**config.mk**
```make
export PLATFORM = ihp-sg13g2
export DESIGN_NAME = alu_share_arbiter_flat
export DESIGN_NICKNAME = d
export VERILOG_FILES = /design/src/rtl/alu_share_if.sv /design/src/rtl/alu_share_arbiter.sv /design/src/flat_wrapper.sv
export SDC_FILE = /design/constraint.sdc
export NUM_CORES = 1
export LEC_CHECK = 0
export BUFFER_PORTS_ARGS = -buffer_cell sg13g2_buf_2
export CAP_MARGIN = 0
export CORE_MARGIN = 20
export CORE_UTILIZATION = 45
export CTS_CLUSTER_DIAMETER = 200
export DETAILED_ROUTE_END_ITERATION = 12
export GPL_TIMING_DRIVEN = 0
export HOLD_SLACK_MARGIN = 0.03
export PLACE_DENSITY = 0.81
export SYNTH_ARGS = -nofsm -noshare
export SYNTH_HDL_FRONTEND = slang
export SYNTH_SLANG_ARGS = --single-unit
```
**constraint.sdc**
```tcl
create_clock -name clk -period 1.12 [get_ports clk]
set_clock_uncertainty 0.05 [all_clocks]
set_input_delay 0 -clock clk [delete_from_list [all_inputs] [get_ports clk]]
set_output_delay 0 -clock clk [all_outputs]
set_load 0.01 [all_outputs]
```
**src/rtl/alu_share_if.sv**
```systemverilog
`default_nettype none
// ============================================================================
// Module      : alu_share_if
// Description : Request/response bundle between two ALU requesters and the
//               ALU share arbiter. Port 0 is the main execute stage, port 1
//               the auxiliary address/compare unit.
//               master : requester side (drives valid/opcode/operands and
//                        rsp ready, observes req ready and responses)
//               slave  : arbiter side
// Revision    : 1.0 - initial release
// ============================================================================
interface alu_share_if #(
    parameter int XLEN = 32,
    parameter int OPW  = 4
);
    logic            req0_valid;
    logic            req0_ready;
    logic [OPW-1:0]  req0_opcode;
    logic [XLEN-1:0] req0_a;
    logic [XLEN-1:0] req0_b;

    logic            req1_valid;
    logic            req1_ready;
    logic [OPW-1:0]  req1_opcode;
    logic [XLEN-1:0] req1_a;
    logic [XLEN-1:0] req1_b;

    logic            rsp0_valid;
    logic            rsp0_ready;
    logic [XLEN-1:0] rsp0_result;

    logic            rsp1_valid;
    logic            rsp1_ready;
    logic [XLEN-1:0] rsp1_result;

    modport master (
        output req0_valid, req0_opcode, req0_a, req0_b,
        output req1_valid, req1_opcode, req1_a, req1_b,
        output rsp0_ready, rsp1_ready,
        input  req0_ready, req1_ready,
        input  rsp0_valid, rsp0_result, rsp1_valid, rsp1_result
    );

    modport slave (
        input  req0_valid, req0_opcode, req0_a, req0_b,
        input  req1_valid, req1_opcode, req1_a, req1_b,
        input  rsp0_ready, rsp1_ready,
        output req0_ready, req1_ready,
        output rsp0_valid, rsp0_result, rsp1_valid, rsp1_result
    );
endinterface
`default_nettype wire

```
**src/rtl/alu_share_arbiter.sv**
```systemverilog
`default_nettype none
// ============================================================================
// Module      : alu_share_arbiter
// Description : Time-shares one combinational integer ALU between two
//               requesters. Round-robin grant in IDLE, one EXEC cycle with
//               registered ALU operands, then the captured result is held in
//               RESP until the granted requester accepts it.
// Ports       : clk, rst          - clock, synchronous active-high reset
//               bus (slave)       - request/response channels of both ports
//               alu_opcode/a/b    - registered ALU drive
//               alu_result        - combinational ALU output
//               busy              - high whenever not in IDLE
// Revision    : 1.0 - initial release
// ============================================================================
module alu_share_arbiter #(
    parameter int XLEN = 32,
    parameter int OPW  = 4
) (
    input  wire logic            clk,
    input  wire logic            rst,
    alu_share_if.slave           bus,
    output logic [OPW-1:0]       alu_opcode,
    output logic [XLEN-1:0]      alu_a,
    output logic [XLEN-1:0]      alu_b,
    input  wire logic [XLEN-1:0] alu_result,
    output logic                 busy
);

    localparam logic [1:0] S_IDLE = 2'd0;
    localparam logic [1:0] S_EXEC = 2'd1;
    localparam logic [1:0] S_RESP = 2'd2;

    logic [1:0]      r_state;
    logic [1:0]      w_next_state;
    logic            r_prio;       // port preferred on the next tie
    logic            r_gnt;        // port that owns the in-flight op
    logic [OPW-1:0]  r_alu_opcode;
    logic [XLEN-1:0] r_alu_a;
    logic [XLEN-1:0] r_alu_b;
    logic [XLEN-1:0] r_result;

    logic            w_ready0;
    logic            w_ready1;
    logic            w_accept;
    logic            w_rsp_fire;
    logic            w_rsp0_valid;
    logic            w_rsp1_valid;
    logic            w_busy;

    // ------------------------------------------------------------------
    // State register
    // ------------------------------------------------------------------
    always_ff @(posedge clk) begin
        if (rst) begin
            r_state <= S_IDLE;
        end else begin
            r_state <= w_next_state;
        end
    end

    // ------------------------------------------------------------------
    // Next-state logic
    // ------------------------------------------------------------------
    always_comb begin
        w_next_state = r_state;
        case (r_state)
            S_IDLE:  if (w_accept)   w_next_state = S_EXEC;
            S_EXEC:                  w_next_state = S_RESP;
            S_RESP:  if (w_rsp_fire) w_next_state = S_IDLE;
            default:                 w_next_state = S_IDLE;
        endcase
    end

    // ------------------------------------------------------------------
    // Output logic. The two ready terms are mutually exclusive: on a tie
    // only the port selected by r_prio sees ready.
    // ------------------------------------------------------------------
    always_comb begin
        w_ready0     = 1'b0;
        w_ready1     = 1'b0;
        w_rsp0_valid = 1'b0;
        w_rsp1_valid = 1'b0;
        w_busy       = 1'b1;
        w_rsp_fire   = 1'b0;
        case (r_state)
            S_IDLE: begin
                w_busy   = 1'b0;
                w_ready0 = bus.req0_valid & (~r_prio | ~bus.req1_valid);
                w_ready1 = bus.req1_valid & ( r_prio | ~bus.req0_valid);
            end
            S_RESP: begin
                w_rsp0_valid = ~r_gnt;
                w_rsp1_valid =  r_gnt;
                w_rsp_fire   = r_gnt ? bus.rsp1_ready : bus.rsp0_ready;
            end
            default: ;
        endcase
    end

    assign w_accept = w_ready0 | w_ready1;

    // ------------------------------------------------------------------
    // Datapath: ALU drive registers, grant/priority and result capture.
    // Operands are only sampled on the accept edge; they then hold until
    // the next acceptance so the ALU inputs stay quiet while idle.
    // ------------------------------------------------------------------
    always_ff @(posedge clk) begin
        if (rst) begin
            r_prio       <= 1'b0;
            r_gnt        <= 1'b0;
            r_alu_opcode <= '0;
            r_alu_a      <= '0;
            r_alu_b      <= '0;
            r_result     <= '0;
        end else begin
            if (w_accept) begin
                r_gnt        <= w_ready1;
                r_prio       <= w_ready0;   // loser of this round goes first next
                r_alu_opcode <= w_ready1 ? bus.req1_opcode : bus.req0_opcode;
                r_alu_a      <= w_ready1 ? bus.req1_a      : bus.req0_a;
                r_alu_b      <= w_ready1 ? bus.req1_b      : bus.req0_b;
            end
            if (r_state == S_EXEC) begin
                r_result <= alu_result;
            end
        end
    end

    assign bus.req0_ready  = w_ready0;
    assign bus.req1_ready  = w_ready1;
    assign bus.rsp0_valid  = w_rsp0_valid;
    assign bus.rsp1_valid  = w_rsp1_valid;
    assign bus.rsp0_result = r_result;
    assign bus.rsp1_result = r_result;
    assign alu_opcode      = r_alu_opcode;
    assign alu_a           = r_alu_a;
    assign alu_b           = r_alu_b;
    assign busy            = w_busy;

endmodule
`default_nettype wire

```
**src/flat_wrapper.sv**
```systemverilog
// flat-port wrapper written by rule: the top's interface ports become plain ports
module alu_share_arbiter_flat 
#(
    parameter int XLEN = 32,
    parameter int OPW  = 4
)
  (clk, rst, alu_opcode, alu_a, alu_b, alu_result, busy, bus_req0_valid, bus_req0_opcode, bus_req0_a, bus_req0_b, bus_req1_valid, bus_req1_opcode, bus_req1_a, bus_req1_b, bus_rsp0_ready, bus_rsp1_ready, bus_req0_ready, bus_req1_ready, bus_rsp0_valid, bus_rsp0_result, bus_rsp1_valid, bus_rsp1_result);
  alu_share_if #(.XLEN(XLEN), .OPW(OPW)) bus_i ();
  input  wire logic clk;
  input  wire logic rst;
  output logic [OPW-1:0] alu_opcode;
  output logic [XLEN-1:0] alu_a;
  output logic [XLEN-1:0] alu_b;
  input  wire logic [XLEN-1:0] alu_result;
  output logic busy;
  input wire logic [$bits(bus_i.req0_valid)-1:0] bus_req0_valid;
  input wire logic [$bits(bus_i.req0_opcode)-1:0] bus_req0_opcode;
  input wire logic [$bits(bus_i.req0_a)-1:0] bus_req0_a;
  input wire logic [$bits(bus_i.req0_b)-1:0] bus_req0_b;
  input wire logic [$bits(bus_i.req1_valid)-1:0] bus_req1_valid;
  input wire logic [$bits(bus_i.req1_opcode)-1:0] bus_req1_opcode;
  input wire logic [$bits(bus_i.req1_a)-1:0] bus_req1_a;
  input wire logic [$bits(bus_i.req1_b)-1:0] bus_req1_b;
  input wire logic [$bits(bus_i.rsp0_ready)-1:0] bus_rsp0_ready;
  input wire logic [$bits(bus_i.rsp1_ready)-1:0] bus_rsp1_ready;
  output wire logic [$bits(bus_i.req0_ready)-1:0] bus_req0_ready;
  output wire logic [$bits(bus_i.req1_ready)-1:0] bus_req1_ready;
  output wire logic [$bits(bus_i.rsp0_valid)-1:0] bus_rsp0_valid;
  output wire logic [$bits(bus_i.rsp0_result)-1:0] bus_rsp0_result;
  output wire logic [$bits(bus_i.rsp1_valid)-1:0] bus_rsp1_valid;
  output wire logic [$bits(bus_i.rsp1_result)-1:0] bus_rsp1_result;
  assign bus_i.req0_valid = bus_req0_valid;
  assign bus_i.req0_opcode = bus_req0_opcode;
  assign bus_i.req0_a = bus_req0_a;
  assign bus_i.req0_b = bus_req0_b;
  assign bus_i.req1_valid = bus_req1_valid;
  assign bus_i.req1_opcode = bus_req1_opcode;
  assign bus_i.req1_a = bus_req1_a;
  assign bus_i.req1_b = bus_req1_b;
  assign bus_i.rsp0_ready = bus_rsp0_ready;
  assign bus_i.rsp1_ready = bus_rsp1_ready;
  assign bus_req0_ready = bus_i.req0_ready;
  assign bus_req1_ready = bus_i.req1_ready;
  assign bus_rsp0_valid = bus_i.rsp0_valid;
  assign bus_rsp0_result = bus_i.rsp0_result;
  assign bus_rsp1_valid = bus_i.rsp1_valid;
  assign bus_rsp1_result = bus_i.rsp1_result;
  alu_share_arbiter #(.XLEN(XLEN), .OPW(OPW)) u_core (.clk(clk), .rst(rst), .bus(bus_i), .alu_opcode(alu_opcode), .alu_a(alu_a), .alu_b(alu_b), .alu_result(alu_result), .busy(busy));
endmodule
```
After elaboration in Yosys (flattened, before gate mapping)

Index checks and enable logic that the tools add are counted.

Eq/ne operators: 4
Mux-type cells: 13
Bitwise logic cells: 9
Reduce and logical (&&, ||, !) cells: 2

Operators with widths:

| operator           | count |
|---|---|
| $mux 32            | 2 |
| $mux 1             | 7 |
| $pmux 2 s3         | 1 |
| $mux 2             | 2 |
| $mux 4             | 1 |
| $ne 2x1->1 const B | 2 |
| $not 1->1          | 4 |
| $or 1x1->1         | 3 |
| $and 1x1->1        | 2 |
| $eq 2x1->1 const B | 1 |
| $eq 2x2->1 const B | 1 |
| $logic_not 2->1    | 1 |
| $reduce_and 2->1   | 1 |

Flip-flop bits (word level): 104
Input port bits: 174
Output and inout port bits: 137
Logic and storage cells: 35

Logic depth before layout (Yosys ltp)

Gate-level depths: netlist (run 1).

Depth after elaboration: 7
Mapped depth: 7
Depth with buffers taken out: 5

Worst setup path after synthesis (run 1)

No wires, ideal clock.

Kind: reg-to-reg
From: register u_core.r_state[1]
To: register u_core.r_alu_a[10] (netlist: u_core.alu_a[10])
Library setup time: 0.138 ns
Data arrival time: 0.793 ns
Required time: 0.932 ns
Setup slack: 0.139 ns
Cell stages (with the launch flop): 8
Period minus slack after synthesis: 0.981 ns
Cell sequence: dfrbpq_1 > nor2_2 > nand3_1 > buf_8 > inv_16 > buf_16 > a21oi_2 > a221oi_1

Longest elaborated chain between the ends: 3
Elaborated cells on any way between the ends: 5

RTL lines:

| item                                  | RTL line                                           | text |
|---|---|---|
| start, declared                       | alu_share_arbiter.sv:33                            | `logic [1:0] r_state;` |
| start signal, assigned                | alu_share_arbiter.sv:57                            | `r_state <= w_next_state;` |
| $logic_not 2->1 *                     | alu_share_arbiter.sv:85                            | `case (r_state)` |
| $mux 1                                | alu_share_arbiter.sv:85                            |  |
| $mux 32 or $or 1x1->1 (tied branches) | alu_share_arbiter.sv:120, alu_share_arbiter.sv:100 |  |
| end signal, assigned                  | alu_share_arbiter.sv:120                           | `r_alu_a <= w_ready1 ? bus.req1_a : bus.req0_a;` |
| end, declared                         | alu_share_arbiter.sv:38                            | `logic [XLEN-1:0] r_alu_a;` |

Every way passes the cells marked *; elsewhere a longest branch is shown, timed or not.
A chain may end at the register's enable or synchronous reset.

Worst setup path after layout (run 1)

From: register u_core.r_state[1]
To: register u_core.r_alu_a[22] (netlist: u_core.alu_a[22])

The elaborated chain is that of the path after synthesis.

==> results of run 1 <==
[area by class of cell]
class	instances	area (um2)	share of cell area
multi-input cells	320	3430	0.182
flip-flops and latches	104	5100	0.271
plain buffers	83	1160	0.0617
repair buffers	550	7150	0.380
clock inverters	8	43.5	0.00232
clock buffers	17	749	0.0398
inverters	71	415	0.0221
tie cells	104	755	0.0401
[per-stage QoR]
step | cell area [um2] | util
finish | 18800 | 0.886
global route | 18800 | 0.886
CTS | 18200 | 0.858
detailed placement | 13800 | 0.649
global placement | 13400 | 0.633
floorplan | 10600 | -
[timing repair]
item                                   CTS  global route
hold buffers                           173             0
pin swaps                               34            85
setup endpoints to repair               71            97
setup buffers                           13            11
endpoints found under the hold margin  103             0
resized for setup                       98            64
[power breakdown]
group,switching [mW],total (mW),internal [mW]
combinational,1.39,3.02,1.63
clock,1.17,3.33,2.16
sequential,0.181,5.69,5.51
total,2.75,12.0,9.30
[worst max-delay path, cell delays in order (launching register included)]
cell and delay, ps:
dfrbpq_2 200, nor2_2 80, nand3_1 140, buf_8 140, inv_16 50, buf_16 80
buf_16 70, buf_16 70, a21oi_2 70, a221oi_1 170
[cell families after synthesis]
family | Yosys count | synth area share
AO/OA/AOI/OAI | 173 | 0.233
buffers and inverters | 154 | 0.142
flip-flops | 104 | 0.515
other | 1 | 0.000733
AND/OR/NAND/NOR | 147 | 0.110
[layer usage]
metal | vias up | GRT usage | wire length, um
Metal1 | 3274 | - | -
Metal5 | - | 0 | 76
Metal4 | 24 | 0.0213 | 5850
Metal3 | 709 | 0.219 | 18300
Metal2 | 3668 | 0.395 | 21400
[cells in the final DEF (no fill, tap or decap)]
cell type,instances
nor2_1,2
buf_8,37
nand3_1,2
buf_16,39
dfrbpq_1,102
a221oi_1,68
nand2_2,7
nor2_2,2
a21oi_1,34
inv_16,1
tiehi,104
nand2_1,127
buf_1,65
a21oi_2,69
dfrbpq_2,2
nor2b_1,3
o21ai_1,2
inv_1,78
dlygate4sd3_1,173
buf_4,14
buf_2,322
nand2b_1,3
and2_1,1
[sequential cells by signal (all words and copies together), names as in the netlist]
register and count:
u_core.alu_a 32, u_core.alu_b 32, u_core.alu_opcode 4, u_core.bus.rsp0_result 32, u_core.r_gnt 1, u_core.r_prio 1
u_core.r_state 2
[how the worst max path moves through the flow]
| stage | startpoint | to | slack, ps | cells after the start |
|---|---|---|---|---|
| floorplan | u_core.r_state[1]$_SDFFE_PP0P_ | u_core.alu_a[10]$_SDFFE_PP0P_ | 140 | 7 |
| global placement | u_core.r_state[1]$_SDFFE_PP0P_ | u_core.alu_a[23]$_SDFFE_PP0P_ | -40 | 7 |
| detailed placement | u_core.r_state[1]$_SDFFE_PP0P_ | u_core.alu_a[13]$_SDFFE_PP0P_ | -460 | 9 |
| CTS | u_core.r_state[0]$_SDFFE_PP0P_ | bus_req1_ready | -80 | 7 |
| global route | u_core.r_state[1]$_SDFFE_PP0P_ | u_core.alu_a[22]$_SDFFE_PP0P_ | -280 | 9 |
| finish | u_core.r_state[1]$_SDFFE_PP0P_ | u_core.alu_a[22]$_SDFFE_PP0P_ | -160 | 9 |
==> results.cfg, run 1 <==
[run_status]
status = finished, violations left
violations = fanout limit, setup timing

[floorplanning]
num_rows = 38
start_util = 0.466
coreArea_mm2 = 0.0212
dieArea_mm2 = 0.0355
nWellTaps = 0
die_w_um = 188
dieHeight_um = 188
ioPinCount = 311

[worst_setup_path]
critical_path_class = reg -> reg
worstPathRequired_ps = 1210
rrSetupSlack_ps = -160
critPathMaxFanout = 7
r2r-start = u_core.r_state[1]$_SDFFE_PP0P_
ff2ff_path_depth = 9
end_kind = flip-flop
cp.arrival_ps = 1370
cp-start-kind = flip-flop
crit-reg2reg-capture = u_core.alu_a[22]$_SDFFE_PP0P_

[logic_synthesis]
synth_top_area_cell = dfrbpq_1
synth_area_per_cell_um2 = 17.1
yosys-top-cells-count = nand2_1 (134), dfrbpq_1 (104), inv_1 (70), a221oi_1 (68), a21oi_2 (67)
syn_inst = 579
yosysSeqAreaShare = 0.515
synth_warnings = 1
synth_cell_types = 20
yosys-top-cells-area = dfrbpq_1 (51%), a221oi_1 (10%), a21oi_2 (9.8%)
ys.flop_type = dfrbpq_1
netlist_area_mm2 = 0.00990
synth_most_common_cell = nand2_1
synth.top_cell.area_share = 0.515
ys_seq_elements = 104

[drt]
wl_per_cell_um = 36.3
drtIter0Drc = 890
wirelength_um = 45600
vias = 7675
ant_nets = 0
vias_per_cell = 6.11
first_pass_iters = 5
drc = 0

[grt]
antenna_found_initial = 0
grtUsageTotal = 0.153
grt_pass1_wl_um = 59800
first_global_vias = 7179
grt_max_degree = 17
grt_overflow = 0

[final_layout]
drive_gt1_frac = 0.392
fillers = 554
area_growth_syn_to_layout_pct = 90.0
antennaDiodeCount = 0
nNetsFinal = 1425
layout.cells.non_filler = 1257

[pwr]
p_leak_nw = 409
p_total_mw = 12.0
vdd_drop_max_uv = 12700
power.density_mw_per_mm2 = 641

[timing]
min_period_ps = 1280
finalSetupTns_ps = -4120
max_freq_mhz = 779
whs_ps = 112
fin_ws_ps = -163
fin_crit_sh = 1.15
drv_fanout = 1
timing.final.setup_violations = 68
worst_pin_slew_ps = 219
slew_headroom = 0.913
rsz0062_at_grt = true
maxSlewViolCount = 0
hold_violations = 0

[place]
placedCellCount = 1037
port_buffers = 309
pre_cts_ws_ps = -459
gp_congestion = 0.654
hpwl_um = 24300

[clock_tree]
cts-buffers-inserted = 17
clk_latency_ps = 300
cts_tree = built
cts-root-buf = buf_8
clockBufferDepth = 2
h-tree-depth = 4
clkTransAtPathRegs_ps = 30
clock_sinks = 104

[min_path]
hold_class = in -> reg
worstHoldEndpoint = u_core.bus.rsp0_result[15]$_SDFFE_PP0P_
min_from = rst
holdPathStages = 4

[run]
maxCapViolations = 0
Note: power is estimated with default switching activity, not from simulation.
==> inputs of run 2 (changes only) <==
Settings changed: RECOVER_POWER set to 50.
==> run 2 against run 1 <==
The run still ends with fanout limit, setup timing unresolved. Cell count unchanged. Via count down 0.53%. Largest power group unchanged. Combinational power decreased by 2%. Sequential share of layout area grew 0.22 points. Highest routed layer unchanged.
==> results.cfg, run 2 (synthesized netlist as in run 1, its figures left out) <==
[final_layout]
final_cell_mix = buf_2 (239), dlygate4sd3_1 (173), buf_1 (148)
drive_gt1_frac = 0.326
final_common_cell = buf_2
design_area_mm2 = 0.0187
nNetsFinal = 1425
area_growth_syn_to_layout_pct = 88.5
fillers = 622
antennaDiodeCount = 0

[drt]
drtIter0Drc = 857
drc = 0
vias = 7634
ant_nets = 0
wirelength_um = 45500
vias_per_cell = 6.07
first_pass_iters = 5
wl_per_cell_um = 36.2

[floorplanning]
start_util = 0.466
die_w_um = 188
num_rows = 38
dieHeight_um = 188
nWellTaps = 0
ioPinCount = 311
coreArea_mm2 = 0.0212
dieArea_mm2 = 0.0355

[grt]
first_global_vias = 7179
grt_max_degree = 17
grt_overflow = 0
antenna_found_initial = 0
grtUsageTotal = 0.153
grt_pass1_wl_um = 59800

[clock_tree]
cts_tree = built
cts-root-buf = buf_8
clockBufferDepth = 2
clock_sinks = 104
clk_latency_ps = 300
h-tree-depth = 4
clkTransAtPathRegs_ps = 30
cts-buffers-inserted = 17

[timing]
timing.final.setup_violations = 68
rsz0062_at_grt = true
finalSetupTns_ps = -4030
max_freq_mhz = 787
worst_pin_slew_ps = 225
fin_crit_sh = 1.13
min_period_ps = 1270
fin_ws_ps = -151
maxSlewViolCount = 0
hold_violations = 0
drv_fanout = 1
slew_headroom = 0.910

[worst_setup_path]
cp-start-kind = flip-flop
critical_path_class = reg -> reg
worstPathRequired_ps = 1210
cp.arrival_ps = 1360
critPathMaxFanout = 7
end_kind = flip-flop

[run_status]
status = finished, violations left
violations = fanout limit, setup timing

[pwr]
power.density_mw_per_mm2 = 642
vdd_drop_max_uv = 12700
p_leak_nw = 403

[place]
hpwl_um = 24300
port_buffers = 309
gp_congestion = 0.654
place_area_mm2 = 0.0138

[run]
maxCapViolations = 0

[min_path]
hold_class = in -> reg
[run 2: cell count changes in the layout (fill, tap and decap cells not counted)]
cell   change
buf_1     +83
buf_2     -83
[run 2: per-stage QoR]
stage / setup slack (ps) / instances / total power [mW] / utilization / hold WS, ps
after detailed placement: -459 / 1037 / 7.54 / 0.649 / 126
after CTS: -77.5 / 1248 / 11.5 / 0.858 / 52.0
final: -151 / 1257 / 12.0 / 0.879 / 101
after global placement: -43.4 / 991 / 7.42 / 0.633 / 122
after floorplan: 139 / 682 / 6.64 / - / 42.5
after global routing: -277 / 1257 / 12.3 / 0.879 / 89.2
[run 2: report_power, final]
group | internal, mW | switching [mW]
Combinational | 1.57 | 1.38
Clock | 2.16 | 1.18
Sequential | 5.51 | 0.175
[run 2: final timing paths]
check | depth (start not counted) | from | to | slack [ps]
setup / recovery | 9 | u_core.r_state[1]$_SDFFE_PP0P_ | u_core.alu_a[22]$_SDFFE_PP0P_ | -150
hold / removal | 4 | rst | u_core.bus.rsp0_result[15]$_SDFFE_PP0P_ | 100
setup reg to reg | 9 | u_core.r_state[1]$_SDFFE_PP0P_ | u_core.alu_a[22]$_SDFFE_PP0P_ | -150
hold reg to reg | 2 | u_core.alu_b[24]$_SDFFE_PP0P_ | u_core.alu_b[24]$_SDFFE_PP0P_ | 250
[run 2: per-layer routing]
layer | global-route usage | wire length (um)
Metal3 | 0.219 | 18200
Metal2 | 0.395 | 21100
Metal4 | 0.0213 | 6070
Metal5 | 0 | 106
[run 2: area by class of cell]
type	count	area, um2	area share
Timing Repair Buffer	550	7000	0.375
Clock buffer	17	749	0.0402
Clock inverter	8	43.5	0.00233
Inverter	71	415	0.0223
Sequential cell	104	5100	0.273
Multi-Input combinational cell	320	3430	0.184
Tie cell	104	755	0.0405
Buffer	83	1160	0.0622
[run 2: repair_timing]
action                                  CTS  global route
endpoints found under the hold margin   103             0
endpoints found under the setup margin   71            97
hold buffers                            173             0
pin swaps                                34            85
resized for setup                        98            64
setup buffers                            13            11
[run 2: worst max-delay path, cell delays in order, from the launching register on]
cell and delay, ps:
dfrbpq_2 200, nor2_2 80, nand3_1 140, buf_8 140, inv_16 50, buf_16 80, buf_16 70, buf_16 70
a21oi_2 70, a221oi_1 160
==> inputs of run 3 (changes only) <==
Settings changed: BUFFER_PORTS_ARGS -buffer_cell sg13g2_buf_2 to not set, DONT_BUFFER_PORTS set to 1, PLACE_DENSITY 0.81 to 0.65.
==> run 3 against run 2 <==
The flow finishes with violations (hold timing, fanout limit, setup timing). Highest routed layer unchanged. Setup slack better by 20 ps. Register-to-register slack better by 20 ps. Largest power group unchanged. Cell count fell by 25%. Critical path depth shrank 1. Core utilization fell by 13 points. Power shrank 6.1%. Clock power is 3% lower. Clock-buffer cell count stayed put. Combinational power down 26%. Critical path type unchanged. Non-clock buffer count fell by 316. Die area stayed put.
==> results.cfg, run 3 (synthesized netlist as in run 1, its figures left out) <==
[run_status]
status = finished, violations left
violations = hold timing, fanout limit, setup timing

[drt]
wl_metal2_um = 17200
vias = 5698
drtIter0Drc = 564
wl_per_cell_um = 35.9
vias_per_cell = 6.06
ant_nets = 0
wl_metal3_um = 13900
wl_metal4_um = 2610
first_pass_iters = 5
drc = 0
wirelength_um = 33800

[worst_setup_path]
r2r-start = u_core.r_prio$_SDFFE_PP0P_
cp-start-kind = flip-flop
end_kind = flip-flop
ff2ff_path_depth = 8
crit_start = u_core.r_prio$_SDFFE_PP0P_
worstPathRequired_ps = 1200
critical_path_class = reg -> reg
cp.arrival_ps = 1330
critPathMaxFanout = 8

[place]
placedCellCount = 728
gp_congestion = 0.639
hpwl_um = 22900
port_buffers = 0

[floorplanning]
num_rows = 38
start_util = 0.466
nWellTaps = 0
dieHeight_um = 188
dieArea_mm2 = 0.0355
die_w_um = 188
coreArea_mm2 = 0.0212
ioPinCount = 311

[run]
maxCapViolations = 0

[timing]
min_period_ps = 1250
hold_violations = 1
whs_ps = -151
maxSlewViolCount = 0
rsz0062_at_grt = true
worst_pin_slew_ps = 234
timing.final.setup_violations = 48
fin_ws_ps = -131
drv_fanout = 1
finalSetupTns_ps = -1950
max_freq_mhz = 799
fin_crit_sh = 1.12
slew_headroom = 0.907

[min_path]
min_from = bus_req1_a[10]
holdPathStages = 2
hold_class = in -> reg

[clock_tree]
clk_latency_ps = 300
cts-root-buf = buf_8
h-tree-depth = 4
clockBufferDepth = 2
clkTransAtPathRegs_ps = 30
clock_sinks = 104
cts-buffers-inserted = 17
cts_tree = built

[pwr]
p_total_mw = 11.2
power.density_mw_per_mm2 = 711
clkPwrFrac = 0.289
p_int_mw = 8.89
seqPwrFrac = 0.518
p_leak_nw = 524
vdd_drop_max_uv = 12500
p_sw_frac = 0.209
switching_power_mw = 2.35
combPwrFrac = 0.194

[grt]
antenna_found_initial = 0
grt_max_degree = 17
grtUsageTotal = 0.121
grt_overflow = 0
grt_pass1_wl_um = 46800
first_global_vias = 5553

[final_layout]
seqCellArea_mm2 = 0.00510
area_growth_syn_to_layout_pct = 59.9
nNetsFinal = 1109
antennaDiodeCount = 0
utilization = 0.745
final_common_cell = dlygate4sd3_1
layout.cells.non_filler = 941
fillers = 814
final_cell_mix = dlygate4sd3_1 (171), nand2_1 (130), tiehi (104)
multi_input_area_mm2 = 0.00342
drive_gt1_frac = 0.190
run 3: changes by cell type in the layout (fill, tap and decap cells not counted), moves of 2 or more:
cell and delta:
buf_1 -85, dlygate4sd3_1 -2, buf_4 +3, buf_16 -3
buf_2 -229, nand2_1 +3, nand2_2 -3
run 3: repair_timing:
item,CTS,global route
hold endpoints to repair,103,18
resized for setup,107,45
pin swaps,44,64
setup buffers,11,7
setup endpoints to repair,78,95
hold buffers,154,17
run 3: worst paths after layout:
path,endpoint,slack [ps]
min,u_core.alu_a[10]$_SDFFE_PP0P_,-150
max reg2reg,u_core.alu_a[21]$_SDFFE_PP0P_,-130
min reg2reg,u_core.r_prio$_SDFFE_PP0P_,270
max,u_core.alu_a[21]$_SDFFE_PP0P_,-130
run 3: final cells by class:
| type | count | share of cell area |
|---|---|---|
| plain buffers | 82 | 0.0737 |
| clock inverters | 8 | 0.00275 |
| tie cells | 104 | 0.0477 |
| flip-flops and latches | 104 | 0.322 |
| clock buffers | 17 | 0.0473 |
| inverters | 71 | 0.0263 |
| repair buffers | 235 | 0.264 |
| multi-input cells | 320 | 0.216 |
run 3: worst max-delay path, cell delays in order (launching register included):
cell and delay [ps]:
dfrbpq_2 190, nand2b_1 90, nand3_1 80, buf_8 110
buf_4 110, buf_8 80, buf_8 70, nand2_1 90
a221oi_1 210
run 3: routing by layer:
layer   vias up  share of wire  GRT usage
Metal1     2645              -          -
Metal2     2729           0.51      0.314
Metal3      320           0.41      0.174
Metal4        4          0.077     0.0114
Metal5        -        0.00030          0
run 3: power groups by stage:
| stage | clock, mW | sequential, mW | combinational [mW] |
|---|---|---|---|
| CTS | 3.31 | 5.82 | 1.87 |
| floorplan | 0 | 5.74 | 0.907 |
| detailed placement | 0 | 5.87 | 1.21 |
| global placement | 0 | 5.86 | 1.08 |
| finish | 3.25 | 5.82 | 2.18 |
| global route | 3.44 | 5.86 | 2.32 |
run 3: per-stage QoR:
step / instance area, um2 / setup slack, ps
after floorplan: 10600 / 139
after global placement: 10600 / -9.09
after detailed placement: 11000 / -506
after CTS: 15100 / -74.5
after global routing: 15800 / -170
final: 15800 / -131
